[src/rtl/mux_nch_pkg.sv]
// mux_nch_pkg: shared types and helpers for the N-channel scan multiplexer.
//   mode_e        - registered operating mode (direct select / round-robin scan)
//   sel_width(n)  - select/pointer width, max(1, clog2(n))
//   next_unmasked - cyclic search for the next unmasked channel after ptr;
//                   only referenced when MUX_NCH_SCAN_CHMASK_EN is defined
package mux_nch_pkg;

  typedef enum logic {
    MODE_DIRECT = 1'b0,
    MODE_SCAN   = 1'b1
  } mode_e;

  // Upper bound on channel count; sizes the mask vector seen by the helpers.
  localparam int MAX_CH = 64;

  function automatic int sel_width(input int n);
    if (n <= 2) begin
      return 1;
    end else begin
      return $clog2(n);
    end
  endfunction

  // Returns the first channel strictly after ptr (wrapping modulo n) whose
  // mask bit is clear. If every other channel is masked, ptr is returned,
  // so a fully masked set leaves the pointer where it is.
  function automatic int next_unmasked(input int ptr, input logic [MAX_CH-1:0] mask,
                                       input int n);
    int   idx;
    int   res;
    logic found;
    res   = ptr;
    found = 1'b0;
    for (int i = 1; i <= MAX_CH; i++) begin
      idx = ptr + i;
      if (idx >= n) begin
        idx = idx - n;
      end else begin
        idx = idx;
      end
      if ((i <= n) && !found && !mask[idx[5:0]]) begin
        res   = idx;
        found = 1'b1;
      end else begin
        res   = res;
      end
    end
    return res;
  endfunction

endpackage

[src/rtl/mux_nch_scan_ptr.sv]
// scan_ptr: round-robin channel pointer with per-channel dwell counter.
//   Owns the registered mode, the direct-to-scan pointer load and (with
//   MUX_NCH_SCAN_CHMASK_EN defined) the masked-channel skip.
// Ports:
//   clk, rst_n   clock, async active-low reset
//   i_en         cycle enable; low freezes all state
//   i_mode       requested mode (0 direct, 1 scan)
//   i_sel        direct select, loaded into the pointer on entering scan
//   i_mask       channel mask (only with MUX_NCH_SCAN_CHMASK_EN)
//   o_ptr        channel presented this cycle when i_mode = 1
//   o_ptr_ok     o_ptr is presentable (in range and unmasked)
module scan_ptr
  import mux_nch_pkg::*;
#(
  parameter int  N_CH  = 8,
  parameter int  DWELL = 4,
  localparam int SW    = sel_width(N_CH)
) (
  input  logic          clk,
  input  logic          rst_n,
  input  logic          i_en,
  input  logic          i_mode,
  input  logic [SW-1:0] i_sel,
`ifdef MUX_NCH_SCAN_CHMASK_EN
  input  logic [N_CH-1:0] i_mask,
`endif
  output logic [SW-1:0] o_ptr,
  output logic          o_ptr_ok
);

  localparam int            DW         = $clog2(DWELL) + 1;
  localparam logic [DW-1:0] DWELL_LAST = DW'(DWELL - 1);
  localparam logic [SW-1:0] LAST_CH    = SW'(N_CH - 1);

  logic [SW-1:0] r_ptr;
  logic [DW-1:0] r_dwell;
  mode_e         r_mode;

  logic [SW-1:0] w_load_raw;
  logic [SW-1:0] w_load;
  logic [SW-1:0] w_cur;
  logic [DW-1:0] w_base;
  logic          w_cur_ok;
  logic [SW-1:0] w_adv;
  logic [SW-1:0] w_ptr_nxt;
  logic [DW-1:0] w_dwell_nxt;
  mode_e         w_mode_nxt;

`ifdef MUX_NCH_SCAN_CHMASK_EN
  logic [MAX_CH-1:0] w_mask64;
  assign w_mask64 = MAX_CH'(i_mask);
`endif

  // Pointer value used when entering scan: sel_i, or 0 when out of range.
  always_comb begin
    if (int'(i_sel) < N_CH) begin
      w_load_raw = i_sel;
    end else begin
      w_load_raw = {SW{1'b0}};
    end
`ifdef MUX_NCH_SCAN_CHMASK_EN
    if (w_mask64[6'(w_load_raw)]) begin
      w_load = SW'(next_unmasked(int'(w_load_raw), w_mask64, N_CH));
    end else begin
      w_load = w_load_raw;
    end
`else
    w_load = w_load_raw;
`endif
  end

  // Current channel, dwell step, pointer advance and mode update.
  always_comb begin
    w_cur       = r_ptr;
    w_base      = r_dwell;
    w_ptr_nxt   = r_ptr;
    w_dwell_nxt = r_dwell;
    w_mode_nxt  = r_mode;
    // Entering scan presents the loaded channel in the same cycle and counts
    // that cycle as the first dwell cycle, so it is shown DWELL times.
    if (i_mode && (r_mode == MODE_DIRECT)) begin
      w_cur  = w_load;
      w_base = {DW{1'b0}};
    end else begin
      w_cur  = r_ptr;
      w_base = r_dwell;
    end
`ifdef MUX_NCH_SCAN_CHMASK_EN
    w_cur_ok = !w_mask64[6'(w_cur)];
    w_adv    = SW'(next_unmasked(int'(w_cur), w_mask64, N_CH));
`else
    w_cur_ok = 1'b1;
    if (w_cur == LAST_CH) begin
      w_adv = {SW{1'b0}};
    end else begin
      w_adv = w_cur + {{(SW-1){1'b0}}, 1'b1};
    end
`endif
    if (i_en) begin
      if (i_mode) begin
        w_mode_nxt = MODE_SCAN;
        if (!w_cur_ok) begin
          // Pointer landed on a masked channel: jump on and restart dwell.
          w_ptr_nxt   = w_adv;
          w_dwell_nxt = {DW{1'b0}};
        end else if (w_base == DWELL_LAST) begin
          w_ptr_nxt   = w_adv;
          w_dwell_nxt = {DW{1'b0}};
        end else begin
          w_ptr_nxt   = w_cur;
          w_dwell_nxt = w_base + {{(DW-1){1'b0}}, 1'b1};
        end
      end else begin
        // Leaving scan freezes pointer and dwell where they are.
        w_mode_nxt = MODE_DIRECT;
      end
    end else begin
      w_mode_nxt = r_mode;
    end
  end

  // Pointer, dwell and mode state registers.
  always_ff @(posedge clk or negedge rst_n) begin
    if (!rst_n) begin
      r_ptr   <= {SW{1'b0}};
      r_dwell <= {DW{1'b0}};
      r_mode  <= MODE_DIRECT;
    end else begin
      r_ptr   <= w_ptr_nxt;
      r_dwell <= w_dwell_nxt;
      r_mode  <= w_mode_nxt;
    end
  end

  assign o_ptr    = w_cur;
  assign o_ptr_ok = w_cur_ok;

endmodule

[src/rtl/mux_nch_scan.sv]
// mux_nch_scan: registered N_CH-channel, W-bit multiplexer with direct
// select and round-robin scan modes, plus valid flag and channel tag.
// Optional feature macro: MUX_NCH_SCAN_CHMASK_EN adds mask_i (bit k = 1
// masks channel k); without it every channel is unmasked.
// Ports:
//   clk, rst_n  clock, async active-low reset
//   d_i         packed channel data, channel k at [k*W +: W]
//   sel_i       direct-mode select
//   mode_i      0 direct, 1 scan
//   en_i        cycle enable; low holds y_o/ch_o and drops vld_o
//   mask_i      channel mask (only with MUX_NCH_SCAN_CHMASK_EN)
//   y_o         registered selected data
//   ch_o        channel that produced y_o
//   vld_o       y_o/ch_o valid
module mux_nch_scan
  import mux_nch_pkg::*;
#(
  parameter int  N_CH  = 8,
  parameter int  W     = 4,
  parameter int  DWELL = 4,
  localparam int SW    = sel_width(N_CH)
) (
  input  logic            clk,
  input  logic            rst_n,
  input  logic [N_CH*W-1:0] d_i,
  input  logic [SW-1:0]   sel_i,
  input  logic            mode_i,
  input  logic            en_i,
`ifdef MUX_NCH_SCAN_CHMASK_EN
  input  logic [N_CH-1:0] mask_i,
`endif
  output logic [W-1:0]    y_o,
  output logic [SW-1:0]   ch_o,
  output logic            vld_o
);

  logic [W-1:0]  r_y;
  logic [SW-1:0] r_ch;
  logic          r_vld;

  logic [SW-1:0] w_ptr;
  logic          w_ptr_ok;
  logic [SW-1:0] w_c;
  logic          w_c_ok;
  logic [W-1:0]  w_data;
  logic [W-1:0]  w_y_nxt;
  logic [SW-1:0] w_ch_nxt;
  logic          w_vld_nxt;

`ifdef MUX_NCH_SCAN_CHMASK_EN
  logic [MAX_CH-1:0] w_mask64;
  assign w_mask64 = MAX_CH'(mask_i);
`endif

  scan_ptr #(
    .N_CH  (N_CH),
    .DWELL (DWELL)
  ) u_scan_ptr (
    .clk      (clk),
    .rst_n    (rst_n),
    .i_en     (en_i),
    .i_mode   (mode_i),
    .i_sel    (sel_i),
`ifdef MUX_NCH_SCAN_CHMASK_EN
    .i_mask   (mask_i),
`endif
    .o_ptr    (w_ptr),
    .o_ptr_ok (w_ptr_ok)
  );

  // Channel decode: scan pointer or direct select, with its validity.
  always_comb begin
    if (mode_i) begin
      w_c    = w_ptr;
      w_c_ok = w_ptr_ok;
    end else begin
      w_c    = sel_i;
`ifdef MUX_NCH_SCAN_CHMASK_EN
      w_c_ok = (int'(sel_i) < N_CH) && !w_mask64[6'(sel_i)];
`else
      w_c_ok = (int'(sel_i) < N_CH);
`endif
    end
  end

  // AND-OR data mux; an out-of-range select yields zero.
  always_comb begin
    w_data = {W{1'b0}};
    for (int k = 0; k < N_CH; k++) begin
      w_data = w_data | ({W{int'(w_c) == k}} & d_i[k*W +: W]);
    end
  end

  // Next output values; a disabled cycle holds data/tag and drops valid.
  always_comb begin
    if (en_i) begin
      w_y_nxt   = w_c_ok ? w_data : {W{1'b0}};
      w_ch_nxt  = w_c;
      w_vld_nxt = w_c_ok;
    end else begin
      w_y_nxt   = r_y;
      w_ch_nxt  = r_ch;
      w_vld_nxt = 1'b0;
    end
  end

  // Output registers.
  always_ff @(posedge clk or negedge rst_n) begin
    if (!rst_n) begin
      r_y   <= {W{1'b0}};
      r_ch  <= {SW{1'b0}};
      r_vld <= 1'b0;
    end else begin
      r_y   <= w_y_nxt;
      r_ch  <= w_ch_nxt;
      r_vld <= w_vld_nxt;
    end
  end

  assign y_o   = r_y;
  assign ch_o  = r_ch;
  assign vld_o = r_vld;

endmodule

[config.mk]
export PLATFORM = ihp-sg13g2
export DESIGN_NAME = mux_nch_scan
export DESIGN_NICKNAME = d
export VERILOG_FILES = /design/src/rtl/mux_nch_pkg.sv /design/src/rtl/mux_nch_scan_ptr.sv /design/src/rtl/mux_nch_scan.sv
export SDC_FILE = /design/constraint.sdc
export NUM_CORES = 1
export LEC_CHECK = 0
export BUFFER_PORTS_ARGS = -buffer_cell sg13g2_buf_1
export CORE_ASPECT_RATIO = 0.9
export CORE_MARGIN = 35
export CORE_UTILIZATION = 35
export CTS_CLUSTER_DIAMETER = 200
export CTS_CLUSTER_SIZE = 5
export DETAILED_ROUTE_END_ITERATION = 6
export HOLD_SLACK_MARGIN = 0.03
export SLEW_MARGIN = 25
export SYNTH_ARGS = -nofsm -noshare
export SYNTH_HDL_FRONTEND = slang
export SYNTH_SLANG_ARGS = --single-unit
[constraint.sdc]
create_clock -name clk -period 2.5 [get_ports clk]
set_input_delay 0.5 -clock clk [delete_from_list [all_inputs] [get_ports clk]]
set_output_delay 0.5 -clock clk [all_outputs]
set_load 0.005 [all_outputs]
==> results by group, run 1 <==
Status
  – Run status: completed

Floorplanning
  – Die H: 143 um
  – # Taps: 0
  – Die width: 152 um
  – Die area: 21700 sq um
  – Starting density of the core: 0.379
  – Row count: 18
  – I/O pins: 47
  – Core outline area: 5520 sq um

Synthesis
  – Post-Syn Nets: 187
  – Synth cell count leaders: 15 x a21oi_1, 15 x dfrbpq_1, 13 x nand2_1
  – Mapped Area: 2090 sq um
  – Synth Register Bits: 15
  – Gate Count Post-Synth: 148
  – Warning count from the yosys run: 1
  – Most used DFF post-synth: dfrbpq_1
  – Top-area cell type share of the netlist area: 0.351
  – Yosys top cell by area: dfrbpq_1
  – Count of cell types in the netlist: 27
  – Post-synthesis sequential area ratio: 0.351
  – Largest cells by area after synthesis: dfrbpq_1 35%, mux2_1 7.8%, a21oi_1 6.5%
  – Mean Syn Cell Area: 14.1 sq um

Drt
  – Number of vias per cell: 6.13
  – Wirelength, routed: 5930 um
  – First drt pass iteration count: 4
  – Post-route DRC: 0
  – Wire per inst: 29.8 um
  – First DRT Iteration DRCs: 65
  – Antenna viol nets, final: 0
  – Total vias in the final route: 1220

Power
  – Total power: 0.749 mW
  – Lkg Pwr: 198 nW
  – Power density over the cells: 305 nW/um^2
  – Maximum VDD drop: 3.04 mV

STA
  – Max-fanout violation count: 0
  – Worst hold margin: 302 ps
  – Final period util: 0.628
  – Fin. max-slew vios: 0
  – Setup_tns: 0 ps
  – Slew @ Worst Pin: 294 ps
  – Final min period: 1570 ps
  – Slew HR: 0.883
  – Final WS setup: 930 ps
  – RSZ-0062 raised after global routing: no
  – Endpoints failing setup: 0
  – Final hold vios: 0
  – Setup Skew: 1.68 ps
  – Fmax: 0.637 GHz

Placed design
  – DP Cell Count: 193
  – RD Place Congestion: 0.542
  – Dpl ws: 733 ps
  – Dpl hpwl: 5000 um
  – Port buffer count: 46

Global routing
  – Grt total ovfl: 0
  – Global-route usage over all layers: 0.0376
  – First-pass GRT wire length: 8710 um
  – Antenna violations before repair: 0
  – Pin count of the biggest net entering global routing: 9
  – Vias in the first global route: 1220

Critical path
  – CP Capture Type: flip-flop
  – Critical path origin: mode_i
  – Req. time, crit path: 2570 ps
  – R2R Setup Slk: 1090 ps
  – Setup Crit Path Kind: primary input to flip-flop
  – Worst R2R Path Depth: 7
  – Critical path launch point type: primary input
  – Crit path DAT: 1640 ps
  – RR Endpoint: y_o[0]
  – Crit-path max FO: 7
  – Reg2reg start: u_scan_ptr.r_mode

Final layout
  – Final #Nets: 239
  – Share of cells above drive strength 1: 0.0553
  – Finished Layout Cells: 199
  – Layout area overhead: 17.3%
  – ANT cells: 0
  – FILL cells: 362

Clocking
  – Post-CTS Setup Inserts: 0
  – # clock sinks: 15
  – Clk root buf: buf_4
  – CTS tree: built
  – Clock transition at path regs: 40 ps
  – Clock buffer count from CTS: 5
  – H-Tree Depth: 2
  – Worst skew pair latency: 190 ps
  – # hold bufs at CTS: 0
  – Clock Tree Buf Depth: 2
  – CTS resizes: 0

Worst hold path
  – Min-Delay Endpoint: ch_o[1]
  – Hold path depth: 2
  – Hold Path Class: flip-flop to flip-flop
  – Hold Path Origin: ch_o[1]

Flow run
  – Max Cap Violations: 0
-- flip-flops by register name, indices dropped and copies added (netlist names) --
register / count
u_scan_ptr.r_dwell: 3
y_o: 4
u_scan_ptr.r_mode: 1
ch_o: 3
vld_o: 1
u_scan_ptr.r_ptr: 3
-- area by class of cell --
cell class                 instances  area (sq um)  share of cell area
multi-input combinational        113          1190               0.484
sequential                        15           735               0.299
clock buffer                       5          72.6              0.0295
inverter                           9          49.0              0.0199
clock inverter                     1          5.44             0.00222
timing repair buffer              56           406               0.165
-- metrics by stage --
stage | cell area, sq um | util
floorplan | 2090 | -
global placement | 2380 | 0.431
detailed placement | 2380 | 0.431
CTS | 2460 | 0.445
global route | 2460 | 0.445
finish | 2460 | 0.445
-- kinds of logic (layout without fill, tap and decap cells) --
| logic type | count (synthesis) | in the layout | synth area share |
|---|---|---|---|
| mux | 14 | 14 | 0.126 |
| buf+inv | 20 | 71 | 0.0815 |
| simple gates | 60 | 60 | 0.255 |
| compound gates | 39 | 39 | 0.187 |
| flops | 15 | 15 | 0.351 |
-- cells in the final DEF, fill, tap and decap left out --
cell type and n:
nand3_1 4, o21ai_1 12, mux2_1 9, nor4_1 3, nand4_1 4, nor2b_1 9
nand3b_1 2, and3_1 1, mux2_2 5, or2_1 2, or3_1 1, dfrbpq_1 15
nand2b_1 1, nor3_1 4, a21o_1 1, buf_1 56, nor2_1 9, nand2_1 13
inv_1 10, and2_1 6, a221oi_1 4, nand2_2 1, a21oi_1 15, a22oi_1 7
buf_4 5
-- per-layer routing --
layer	GRT usage	routed length [um]	up-vias
Metal5	0	0	-
Metal4	0	226	0
Metal3	0.0622	2720	42
Metal2	0.0917	2980	540
Metal1	-	-	638
-- power by group --
group,switching [mW],internal (mW)
Combinational,0.113,0.0928
Clock,0.0614,0.0744
Sequential,0.0240,0.383
Total,0.199,0.550
-- worst max-delay path, cell delays in order --
cell	delay (ps)
buf_1	120
nand2_2	130
buf_1	180
mux2_2	230
mux2_1	180
and2_1	80
or3_1	120
mux2_1	110
-- worst max path at each step --
stage | cells past startpoint | slack [ps] | to
floorplan | 7 | 1080 | y_o[0]
global placement | 8 | 780 | y_o[0]
detailed placement | 8 | 730 | y_o[0]
CTS | 8 | 940 | y_o[0]
global route | 8 | 870 | y_o[0]
finish | 8 | 930 | y_o[0]
No activity file was read; power rests on OpenSTA's default activity.
==> inputs of run 2 (changes only) <==
Settings changed: ABC_AREA set to 1.
Clock period 2.5 ns to 1.6 ns, I/O delays scaled along.
==> run 2 against run 1 <==
Sequential cell count is the same. Final cell count is 12% higher. Total power rose by 44%. Highest routed layer unchanged. Critical path type unchanged.
==> results by group, run 2 <==
Clocking
  – CTS resizes: 0 (unchanged)
  – Clock Tree Buf Depth: 2 (unchanged)
  – H-Tree Depth: 2 (unchanged)
  – # hold bufs at CTS: 0 (unchanged)
  – Worst skew pair latency: 180 ps (was 190 ps)
  – Clock buffer count from CTS: 5 (unchanged)
  – CTS tree: built (unchanged)
  – Clock transition at path regs: 30 ps (was 40 ps)
  – Post-CTS Setup Inserts: 0 (unchanged)
  – # clock sinks: 15 (unchanged)
  – Clk root buf: buf_4 (unchanged)

STA
  – Slew HR: 0.916 (was 0.883)
  – Setup_tns: 0 ps (unchanged)
  – Worst hold margin: 278 ps (was 302 ps)
  – Final min period: 1290 ps
  – RSZ-0062 raised after global routing: no (unchanged)
  – Max-fanout violation count: 0 (unchanged)
  – Endpoints failing setup: 0 (unchanged)
  – Setup Skew: 1.24 ps (was 1.68 ps)
  – Fmax: 0.774 GHz
  – Final hold vios: 0 (unchanged)
  – Fin. max-slew vios: 0 (unchanged)
  – Final period util: 0.808
  – Slew @ Worst Pin: 212 ps (was 294 ps)

Drt
  – Antenna viol nets, final: 0 (unchanged)
  – Wire per inst: 23.7 um (was 29.8 um)
  – Number of vias per cell: 5.17 (was 6.13)
  – First drt pass iteration count: 4 (unchanged)
  – Wirelength, routed: 5290 um (was 5930 um)
  – First DRT Iteration DRCs: 46 (was 65)
  – Total vias in the final route: 1152 (was 1220)
  – Post-route DRC: 0 (unchanged)

Final layout
  – FILL cells: 369 (was 362)
  – Final #Nets: 263 (was 239)
  – ANT cells: 0 (unchanged)
  – Commonest non-fill, non-tap cell in the layout: buf_1 (unchanged)
  – Finished Layout Cells: 223 (was 199)
  – Layout area overhead: 18.3% (was 17.3%)
  – Most frequent cells in the layout: 52 x buf_1, 22 x inv_1, 20 x nor2_1, 18 x nand2_1, 16 x nand3_1 (was 56 x buf_1, 15 x a21oi_1, 15 x dfrbpq_1, 13 x nand2_1, 12 x o21ai_1)
  – Largest register FFs: 4 (unchanged)
  – Share of cells above drive strength 1: 0.143 (was 0.0553)

Power
  – Power density over the cells: 430 nW/um^2 (was 305 nW/um^2)
  – Lkg Pwr: 198 nW (about the same)
  – Total power: 1.08 mW (was 0.749 mW)
  – Maximum VDD drop: 2.03 mV (was 3.04 mV)

Global routing
  – First-pass GRT wire length: 7730 um (was 8710 um)
  – Grt total ovfl: 0 (unchanged)
  – Global-route usage over all layers: 0.0319 (was 0.0376)
  – Pin count of the biggest net entering global routing: 9 (unchanged)
  – Antenna violations before repair: 0 (unchanged)
  – Vias in the first global route: 1214 (was 1220)

Critical path
  – Family with the most delay on the worst path: simple AND/OR/NAND/NOR gates (was multiplexers)
  – CP max-delay cell: buf_1 (was mux2_2)
  – Crit path cell chain: buf_1 -> buf_1 -> nand3_1 -> nand2_2 -> inv_4 -> buf_1 -> nand3_1 -> nand3_1 -> nor3_1 -> nor2b_1 (was buf_1 -> nand2_2 -> buf_1 -> mux2_2 -> mux2_1 -> and2_1 -> or3_1 -> mux2_1)
  – Crit path DAT: 1360 ps (was 1640 ps)
  – Crit-path max FO: 7 (unchanged)
  – Max stage delay on crit path: 170 ps (was 230 ps)
  – Buffers & Inverters on Critical Path: 4 (was 2)
  – Critical path launch point type: primary input (unchanged)
  – Req. time, crit path: 1670 ps (was 2570 ps)
  – Stages on the worst setup path: 10 (was 8)
  – Setup Crit Path Kind: primary input to flip-flop (unchanged)
  – CP Capture Type: flip-flop (unchanged)
  – Worst R2R Path Depth: 12 (was 7)

Synthesis
  – Post-synthesis sequential area ratio: 0.347 (was 0.351)
  – Most frequent cell after synthesis: inv_1
  – Yosys top cell by area: dfrbpq_1 (unchanged)
  – Simple-gate share of the synthesized area: 0.479 (was 0.255)
  – Synth Register Bits: 15 (unchanged)
  – Most used DFF post-synth: dfrbpq_1 (unchanged)
  – Gate Count Post-Synth: 169 (was 148)
  – Count of cell types in the netlist: 23 (was 27)
  – Synth cell count leaders: 21 x inv_1, 20 x nor2_1, 18 x nand2_1 (was 15 x a21oi_1, 15 x dfrbpq_1, 13 x nand2_1)
  – Mean Syn Cell Area: 12.5 sq um (was 14.1 sq um)
  – Warning count from the yosys run: 1 (unchanged)
  – Mapped Area: 2120 sq um (was 2090 sq um)
  – Main combinational cell family by area after synthesis: simple AND/OR/NAND/NOR gates (unchanged)
  – Fraction of synthesized cell area in xor and xnor cells: 0.0206 (was 0)
  – Complex-gate fraction of the synthesized area: 0.0531 (was 0.187)
  – Largest cells by area after synthesis: dfrbpq_1 35%, nand2_2 7.2%, nand3_1 6.9% (was dfrbpq_1 35%, mux2_1 7.8%, a21oi_1 6.5%)
  – Post-Syn Nets: 208 (was 187)
  – Mux share of post-synthesis cell area: 0 (was 0.126)
  – Top-area cell type share of the netlist area: 0.347 (was 0.351)

Status
  – Run status: completed (unchanged)

Floorplanning
  – Die H: 144 um (was 143 um)
  – Core outline area: 5550 sq um (was 5520 sq um)
  – Die area: 21900 sq um (was 21700 sq um)
  – Die width: 152 um (about the same)
  – I/O pins: 47 (unchanged)
  – # Taps: 0 (unchanged)
  – Row count: 18 (unchanged)
  – Starting density of the core: 0.381 (was 0.379)

Placed design
  – Dpl hpwl: 4680 um (was 5000 um)
  – DP Cell Count: 217 (was 193)
  – RD Place Congestion: 0.545 (was 0.542)
  – Port buffer count: 46 (unchanged)

Worst hold path
  – Hold Path Class: flip-flop to flip-flop (unchanged)
  – Hold path depth: 2 (unchanged)

Flow run
  – Max Cap Violations: 0 (unchanged)
==> run 2: cell families after synthesis <==
| group | after synthesis |
|---|---|
| compound gates | 12 |
| xor+xnor | 3 |
| buf+inv | 27 |
| flops | 15 |
| simple gates | 112 |
==> run 2: path summary, 6_finish.rpt <==
path	startpoint	slack, ps	end
setup / recovery	mode_i	310	y_o[2]
max in group asynchronous	rst_n	850	u_scan_ptr.r_ptr[2]
hold / removal	u_scan_ptr.r_dwell[2]	280	u_scan_ptr.r_dwell[2]
hold reg to reg	u_scan_ptr.r_dwell[2]	280	u_scan_ptr.r_dwell[2]
min in group asynchronous	rst_n	480	y_o[0]
setup reg to reg	u_scan_ptr.r_mode	320	y_o[0]
==> run 2: through the flow <==
stage | util | instance area, sq um | worst slack (ps)
detailed placement | 0.437 | 2430 | 119
floorplan | - | 2120 | 450
CTS | 0.451 | 2500 | 311
global route | 0.451 | 2500 | 194
finish | 0.451 | 2500 | 307
global placement | 0.437 | 2430 | 153
==> run 2: layout make-up <==
| type | instances | area (sq um) | share of cell area |
|---|---|---|---|
| inverters | 23 | 143 | 0.0572 |
| clock inverters | 1 | 5.44 | 0.00217 |
| flip-flops and latches | 15 | 735 | 0.293 |
| repair buffers | 52 | 377 | 0.151 |
| multi-input cells | 127 | 1170 | 0.467 |
| clock buffers | 5 | 72.6 | 0.0290 |
==> run 2: tightest hold or removal path, stage by stage (launching register included) <==
cell      delay (ps)
dfrbpq_1         170
inv_1             40
nor2_1            40
==> run 2: power breakdown <==
| group | internal [mW] | switching, mW |
|---|---|---|
| registers | 0.579 | 0.0258 |
| clock network | 0.116 | 0.0880 |
| logic | 0.117 | 0.152 |
==> run 2: per-layer routing <==
layer	vias to the layer above	wire, um	global-route usage
Metal5	-	0	0
Metal4	0	4	0
Metal3	2	2510	0.0537
Metal2	497	2780	0.0766
Metal1	653	-	-
==> inputs of run 3 (changes only) <==
Clock period 1.6 ns to 1.1 ns, I/O delays scaled along.
==> run 3 against run 2 <==
The run now ends with negative setup slack unresolved. Non-clock buffer count rose by 32. Core utilization grew 6.0 points. First-iteration DRC count shrank 15%. Largest power group unchanged. Routed wire length is 4.7% higher. Highest routed layer unchanged. Worst hold slack lost 61 ps. Clock skew grew 2.2 ps. Sequential cell count is the same. Combinational power is 80% higher. Count of clock-buffer cells in the layout did not move. Critical endpoint is now y_o[1]. Final cell count increased by 14%. Clock power is 42% higher.
==> results by group, run 3 (same netlist as run 2, synthesis figures left out) <==
Final layout
  – Reg area: 737 sq um (was 735 sq um)
  – Footprint of the multi-input gates: 1220 sq um (was 1170 sq um)
  – Commonest non-fill, non-tap cell in the layout: buf_1 (unchanged)
  – ANT cells: 0 (unchanged)
  – Final #Nets: 295 (was 263)
  – Share of cells above drive strength 1: 0.196 (was 0.143)
  – Largest register FFs: 4 (unchanged)
  – Most frequent cells in the layout: 77 x buf_1, 22 x inv_1, 18 x nand2_2, 18 x nor2_1, 16 x nand3_1 (was 52 x buf_1, 22 x inv_1, 20 x nor2_1, 18 x nand2_1, 16 x nand3_1)
  – Layout area overhead: 34.0% (was 18.3%)
  – Post-Route Utilization: 0.511 (was 0.451)
  – FILL cells: 362 (was 369)

Clocking
  – Clk root buf: buf_4 (unchanged)
  – CTS tree: built (unchanged)
  – Clock Tree Buf Depth: 2 (unchanged)
  – # clock sinks: 15 (unchanged)
  – H-Tree Depth: 2 (unchanged)
  – Clock transition at path regs: 30 ps (about the same)
  – Clock buffer count from CTS: 5 (unchanged)
  – Worst skew pair latency: 180 ps (about the same)

Placed design
  – Dpl hpwl: 4750 um (was 4680 um)
  – Port buffer count: 46 (unchanged)
  – RD Place Congestion: 0.549 (was 0.545)

STA
  – Final WS setup: -88.5 ps (was 307 ps)
  – Setup_tns: -288 ps (was 0 ps)
  – Final hold vios: 0 (unchanged)
  – Fmax: 0.841 GHz
  – Final min period: 1190 ps
  – Max-fanout violation count: 0 (unchanged)
  – Slew @ Worst Pin: 224 ps (was 212 ps)
  – Slew HR: 0.911 (was 0.916)
  – Final period util: 1.08
  – Fin. max-slew vios: 0 (unchanged)
  – Endpoints failing setup: 4 (was 0)
  – Setup Skew: 3.44 ps (was 1.24 ps)
  – RSZ-0062 raised after global routing: yes (was no)

Worst hold path
  – Hold path depth: 1 (was 2)
  – Hold Path Class: primary input to flip-flop (was flip-flop to flip-flop)

Critical path
  – Reg2reg start: u_scan_ptr.r_mode (unchanged)
  – Crit path DAT: 1260 ps (was 1360 ps)
  – CP Capture Type: flip-flop (unchanged)
  – Worst R2R Path Depth: 14 (was 12)
  – Setup Crit Path Kind: flip-flop to flip-flop (was primary input to flip-flop)
  – Req. time, crit path: 1170 ps (was 1670 ps)
  – Crit-path max FO: 5 (was 7)
  – Critical path origin: u_scan_ptr.r_mode (was mode_i)
  – R2R Setup Slk: -90 ps (was 320 ps)
  – Critical path launch point type: flip-flop (was primary input)
  – Crit path capture: y_o[1] (was y_o[2])
  – RR Endpoint: y_o[1] (was y_o[0])

Global routing
  – Vias in the first global route: 1315 (was 1214)
  – Pin count of the biggest net entering global routing: 9 (unchanged)
  – Global-route usage over all layers: 0.0330 (was 0.0319)
  – Grt total ovfl: 0 (unchanged)
  – Antenna violations before repair: 0 (unchanged)
  – First-pass GRT wire length: 8070 um (was 7730 um)

Status
  – Run status: finished, violations left (was completed)
  – Failing checks: negative setup slack

Flow run
  – Max Cap Violations: 0 (unchanged)

Floorplanning
  – Starting density of the core: 0.381 (unchanged)
  – Die area: 21900 sq um (unchanged)
  – # Taps: 0 (unchanged)
  – Die width: 152 um (unchanged)
  – Core outline area: 5550 sq um (unchanged)
  – I/O pins: 47 (unchanged)
  – Row count: 18 (unchanged)
  – Die H: 144 um (unchanged)

Drt
  – First drt pass iteration count: 4 (unchanged)
  – First DRT Iteration DRCs: 39 (was 46)
  – Post-route DRC: 0 (unchanged)
  – Wire per inst: 21.7 um (was 23.7 um)
  – Number of vias per cell: 4.83 (was 5.17)
  – Wirelength, routed: 5540 um (was 5290 um)
  – Total vias in the final route: 1232 (was 1152)
  – Antenna viol nets, final: 0 (unchanged)

Power
  – Switching Power: 0.409 mW (was 0.265 mW)
  – Combinational power share: 0.291 (was 0.249)
  – Power density over the cells: 584 nW/um^2 (was 430 nW/um^2)
  – Internal power: 1.25 mW (was 0.812 mW)
  – Clock Power Share: 0.175 (was 0.190)
  – Switching Share: 0.247 (was 0.246)
  – Maximum VDD drop: 2.09 mV (was 2.03 mV)
  – Flop pwr share: 0.534 (was 0.561)
  – Lkg Pwr: 180 nW (was 198 nW)
run 3: changes by cell type in the layout (fill, tap and decap cells not counted), sizes merged:
cell,change
buf,+32
run 3: critical path, stage by stage, from the launching register on:
cell and delay (ps):
dfrbpq_2 210, inv_8 30, nand2_2 80, nand2_2 60, nand2_2 60, nand2_2 40, nand2_2 70, buf_1 80
nand2_2 60, buf_2 100, nor3_1 30, nor2_1 60, nand3_1 100, nor2b_2 70, nor2b_2 30
run 3: worst min-delay path by stage:
stage                          start                    end  slack (ps)
6_report                        en_i                  vld_o         220
5_1_grt                         en_i                  vld_o         230
4_1_cts                         en_i                  vld_o         220
3_5_place_dp                 ch_o[2]                ch_o[2]         290
3_3_place_gp   u_scan_ptr.r_dwell[2]  u_scan_ptr.r_dwell[2]         270
2_1_floorplan                   en_i                  vld_o         250
run 3: what timing repair did:
item | 4_1_cts | 5_1_grt
hold endpoints to repair | 0 | 0
setup buffers | 5 | 3
gates resized for setup | 8 | 5
endpoints found under the setup margin | 4 | 5
pin swaps | 2 | 6
hold buffers | 0 | 0
run 3: power groups by stage:
stage | clock [mW] | combinational (mW) | sequential [mW]
2_1_floorplan | 0 | 0.282 | 0.880
3_3_place_gp | 0 | 0.450 | 0.888
3_5_place_dp | 0 | 0.451 | 0.890
4_1_cts | 0.297 | 0.472 | 0.886
5_1_grt | 0.320 | 0.542 | 0.894
6_report | 0.289 | 0.483 | 0.885
run 3: through the flow:
| stage | power [mW] | cells | setup WS [ps] | hold slack, ps | area (sq um) |
|---|---|---|---|---|---|
| after floorplan | 1.16 | 169 | 50.3 | 252 | 2120 |
| after detailed placement | 1.34 | 241 | -232 | 289 | 2640 |
| after global placement | 1.34 | 241 | -229 | 272 | 2640 |
| after global routing | 1.76 | 255 | -159 | 225 | 2840 |
| final | 1.66 | 255 | -88.5 | 217 | 2840 |
| after CTS | 1.66 | 252 | -56.5 | 221 | 2800 |
run 3: cell type report:
cell class | count | share of cell area
clock buffer | 5 | 0.0256
timing repair buffer | 84 | 0.233
inverter | 23 | 0.0505
multi-input combinational | 127 | 0.429
clock inverter | 1 | 0.00192
sequential | 15 | 0.260
run 3: per-layer routing:
| metal | part of all wire | GRT usage | routed length (um) | up-vias |
|---|---|---|---|---|
| Metal5 | 0 | 0 | 0 | - |
| Metal3 | 0.45 | 0.0540 | 2470 | 4 |
| Metal1 | - | - | - | 717 |
| Metal4 | 0.0022 | 0 | 12 | 0 |
| Metal2 | 0.55 | 0.0814 | 3060 | 511 |
